**src/rtl/uart_tx_pkg.sv**
```systemverilog
// Shared types and constants for the UART transmit frame sequencer.
// STOP2 keeps its encoding even when UART_TX_STOP2_EN is not defined.
package uart_tx_pkg;

    localparam int unsigned DEF_DATA_WIDTH = 8;

    localparam logic PAR_EVEN = 1'b0;
    localparam logic PAR_ODD  = 1'b1;

    typedef enum logic [2:0] {
        IDLE   = 3'd0,
        START  = 3'd1,
        DATA   = 3'd2,
        PARITY = 3'd3,
        STOP   = 3'd4,
        STOP2  = 3'd5
    } tx_state_e;

endpackage

```
**src/rtl/uart_parity_calc.sv**
```systemverilog
// Combinational parity over the latched payload.
// par_typ = PAR_ODD inverts the even-parity bit.
module uart_parity_calc
    import uart_tx_pkg::*;
#(
    parameter int unsigned WIDTH = DEF_DATA_WIDTH
) (
    input  logic [WIDTH-1:0] data,
    input  logic             par_typ,
    output logic             par_bit
);

    assign par_bit = (^data) ^ (par_typ == PAR_ODD);

endmodule

```
**src/rtl/uart_tx_ctrl.sv**
```systemverilog
// UART transmit frame sequencer: start / data / parity / stop around an external serializer.
// Define UART_TX_STOP2_EN for two stop bits (new data accepted only in the second).
module uart_tx_ctrl
    import uart_tx_pkg::*;
#(
    parameter int unsigned DATA_WIDTH = DEF_DATA_WIDTH
) (
    input  logic                  clk,
    input  logic                  rst,
    input  logic                  data_valid,
    input  logic [DATA_WIDTH-1:0] p_data,
    input  logic                  par_en,
    input  logic                  par_typ,
    input  logic                  ser_done,
    input  logic                  s_data,
    output logic [DATA_WIDTH-1:0] data_reg,
    output logic                  ser_en,
    output logic                  tx_out,
    output logic                  busy
);

`ifdef UART_TX_STOP2_EN
    localparam tx_state_e LAST_STOP = STOP2;
`else
    localparam tx_state_e LAST_STOP = STOP;
`endif

    tx_state_e state;
    logic      par_en_r;
    logic      par_typ_r;
    logic      par_bit;
    logic      accept;

    uart_parity_calc #(
        .WIDTH (DATA_WIDTH)
    ) u_parity (
        .data    (data_reg),
        .par_typ (par_typ_r),
        .par_bit (par_bit)
    );

    // A new frame may start from IDLE or straight out of the final stop bit.
    assign accept = data_valid && ((state == IDLE) || (state == LAST_STOP));

    always_ff @(posedge clk or posedge rst) begin
        if (rst) begin
            state     <= IDLE;
            busy      <= 1'b0;
            ser_en    <= 1'b0;
            data_reg  <= '0;
            par_en_r  <= 1'b0;
            par_typ_r <= 1'b0;
        end else begin
            if (accept) begin
                data_reg  <= p_data;
                par_en_r  <= par_en;
                par_typ_r <= par_typ;
            end
            case (state)
                IDLE: begin
                    if (accept) begin
                        state  <= START;
                        busy   <= 1'b1;
                        ser_en <= 1'b1;
                    end
                end
                START: begin
                    state <= DATA;
                end
                DATA: begin
                    if (ser_done) begin
                        ser_en <= 1'b0;
                        state  <= par_en_r ? PARITY : STOP;
                    end
                end
                PARITY: begin
                    state <= STOP;
                end
`ifdef UART_TX_STOP2_EN
                STOP: begin
                    state <= STOP2;
                end
                STOP2: begin
                    if (accept) begin
                        state  <= START;
                        ser_en <= 1'b1;
                    end else begin
                        state <= IDLE;
                        busy  <= 1'b0;
                    end
                end
`else
                STOP: begin
                    if (accept) begin
                        state  <= START;
                        ser_en <= 1'b1;
                    end else begin
                        state <= IDLE;
                        busy  <= 1'b0;
                    end
                end
`endif
                default: begin
                    state  <= IDLE;
                    busy   <= 1'b0;
                    ser_en <= 1'b0;
                end
            endcase
        end
    end

    always_comb begin
        tx_out = 1'b1;
        case (state)
            START:   tx_out = 1'b0;
            DATA:    tx_out = s_data;
            PARITY:  tx_out = par_bit;
            default: tx_out = 1'b1;
        endcase
    end

endmodule
```
**config.mk**
```make
export PLATFORM = ihp-sg13g2
export DESIGN_NAME = uart_tx_ctrl
export DESIGN_NICKNAME = d
export VERILOG_FILES = /design/src/rtl/uart_tx_pkg.sv /design/src/rtl/uart_parity_calc.sv /design/src/rtl/uart_tx_ctrl.sv
export SDC_FILE = /design/constraint.sdc
export NUM_CORES = 1
export LEC_CHECK = 0
export ABC_AREA = 1
export BUFFER_PORTS_ARGS = -buffer_cell sg13g2_buf_2
export CORE_AREA = 20 20 83 86
export CTS_CLUSTER_SIZE = 6
export DETAILED_ROUTE_END_ITERATION = 10
export DIE_AREA = 0 0 103 106
export GPL_TIMING_DRIVEN = 0
export PLACE_DENSITY = 0.58
export SYNTH_ARGS = -nofsm -noshare
export SYNTH_HDL_FRONTEND = slang
export SYNTH_SLANG_ARGS = --single-unit
```
**constraint.sdc**
```tcl
create_clock -name clk -period 2.1 [get_ports clk]
set_clock_uncertainty 0.05 [all_clocks]
set_input_delay 0.21 -clock clk [delete_from_list [all_inputs] [get_ports clk]]
set_output_delay 0.21 -clock clk [all_outputs]
set_load 0.05 [all_outputs]
```
==> metrics.cfg <==
[status]
status=completed

[job]
maxCapViolations=0

[floorplan]
num_io_pins=26
tap_cells=0
core_um2=3774
start_util=0.3654
std_cell_rows=16
dieArea_um2=10920
die_y_um=106
dieWidth_um=103

[timing]
fin_ws_ns=0.7920
fmax_mhz=764.5
maxSlewViolCount=0
finalSetupViolations=0
fin_crit_ns=1.308
worst_slew_pin_slew_ns=0.2317
setup-tns-final_ns=0
finalHoldViolCount=0
slew_headroom=0.9076
drv_fanout=0
rsz0062_at_grt=false
fin_crit_sh=0.6228

[cts]
cts.sinks=15
ctsResizeCount=0
clk_pin_slew_ns=0.05
cts_tree=built
h-tree-depth=2
cts_root_buf=buf_2
cts_setup_buffers=0
holdBufCountCts=0
clk-insertion-delay-late_ns=0.18
cts_max_path_buffers=2
cts_buffers=5

[cells_and_area]
drive_gt1_frac=0.3305
syn_to_final_growth_pct=21.71
nets=134
largest_register_ffs=8
diodes=0

[synth]
yosys_warnings=1
yosys-top-cells-area=dfrbpq_1, mux2_1, nand2_1
synth_common_cells=dfrbpq_1, nand2_1, inv_1, nor2_1, a21oi_1
avgSynthCellArea_um2=16.42
ys_types=18
synthFlopType=dfrbpq_1
syn_inst=84
yosysMostFrequentCell=dfrbpq_1
yosysTopAreaCell=dfrbpq_1
ys_seq_area_frac=0.5329
syn_area_um2=1379
yosysTopAreaCellShare=0.5329
ys_ff_latch=15
synth_nets=99

[grt]
grt_overflow=0
grt_first_pass_wirelength_mm=3.859
grt_max_degree=9
grtUsageTotal=0.03458
antenna_found_initial=0
grt_pass1_vias=637

[setup_path]
r2r_end=data_reg[4]
cp_top_family=simple AND/OR/NAND/NOR gates
reg2reg_from=state[0]
crit_chain=inv_4, nand2_2, nand2_1, nand2_2, nand3_1, nand2_1, nand2_1, nand2_1, nand2_1, nand2_1, buf_2
slowest_stage=dfrbpq_1
worstPathArrival_ns=1.05
worstRegToRegCells=6
crit_path_start=data_reg[5]
crit_type=register to primary output
rrSetupSlack_ns=1.09
crit_top_cell=nand2_1
cp.required_ns=1.84
start_kind=register
crit_fanout=3
cpPeakStageDelay_ns=0.24
endpoint_kind=primary output
worst-path-buf-inv=2

[worst_hold_path]
holdPathEnd=par_en_r
hold_depth=3
min-delay-start=par_en
hp-class=input pin to register

[place]
routabilityCongestion=0.5002
io_buffers=25
place_ws_ns=0.9809
dp_hpwl_mm=2.050

[drt]
vias=595
ant_nets=0
initialDrtViolationCount=29
drcViolationCount=0
first_pass_iters=3
drt_wl_total_mm=2.498
vias_per_cell=5.042
wire_per_inst_um=21.17

[power_and_ir_drop]
p_leak_nw=135.7
p_per_area_nw_per_um2=842.7
ir_drop_mv=6.734

[cell type report]
| type | instances | area [µm²] |
|---|---|---|
| Clock buffer | 5 | 45.36 |
| Sequential cell | 15 | 734.8 |
| Inverter | 12 | 72.58 |
| Clock inverter | 1 | 5.443 |
| Fill cell | 250 | 2096 |
| Timing Repair Buffer | 28 | 248.6 |
| Buffer | 1 | 14.52 |
| Multi-Input combinational cell | 56 | 557.0 |
[power breakdown]
group          switching, mW  internal [mW]
clock network         0.0647         0.0485
registers             0.0687          0.576
logic                  0.408          0.249
total                  0.541          0.873
[worst max-delay path by stage]
stage	end	slack [ns]	cells after the start
after global placement	tx_out	0.99	11
after CTS	tx_out	0.77	11
final	tx_out	0.79	11
after global routing	tx_out	0.64	12
after floorplan	tx_out	0.84	11
after detailed placement	tx_out	0.98	11
[kinds of logic after synthesis]
group | Yosys count | synth area share
compound gates | 10 | 0.06579
mux | 6 | 0.07895
flops | 15 | 0.5329
buf+inv | 13 | 0.06316
xor+xnor | 4 | 0.04211
simple gates | 36 | 0.2171
[cell usage in the layout, fill, tap and decap left out, drive strengths merged]
cell type,Yosys,routed
nor3,3,3
dfrbpq,15,15
o21ai,2,2
nand2,16,16
mux2,6,6
nand2b,1,1
a21oi,8,8
nand3,3,3
xor2,2,2
xnor2,2,2
nor2b,2,2
inv,12,13
nor2,11,11
buf,1,34
[worst min-delay path: cells and delay by family]
kind | cells | cell delay (ns)
simple gates | 1 | 0.06
buf+inv | 1 | 0.06
compound gates | 1 | 0.03
[stage by stage]
| step | std cells | power (mW) | instance area (µm²) | util | hold WS [ns] |
|---|---|---|---|---|---|
| after global placement | 109 | 1.308 | 1606 | 0.4255 | 0.2361 |
| final | 118 | 1.414 | 1678 | 0.4447 | 0.1519 |
| after detailed placement | 112 | 1.320 | 1628 | 0.4313 | 0.2356 |
| after floorplan | 84 | 1.151 | 1379 | - | 0.2191 |
| after CTS | 118 | 1.435 | 1678 | 0.4447 | 0.1429 |
| after global routing | 118 | 1.504 | 1678 | 0.4447 | 0.1291 |
[routing by layer]
layer / up-vias / wire length, µm / GRT usage / share of wire
Metal5: - / 0 / 0 / 0
Metal4: 0 / 1 / 0 / 0.00040
Metal3: 2 / 1119 / 0.05563 / 0.45
Metal2: 249 / 1377 / 0.08736 / 0.55
Metal1: 344 / - / - / -
No activity file was read; power rests on OpenSTA's default activity.
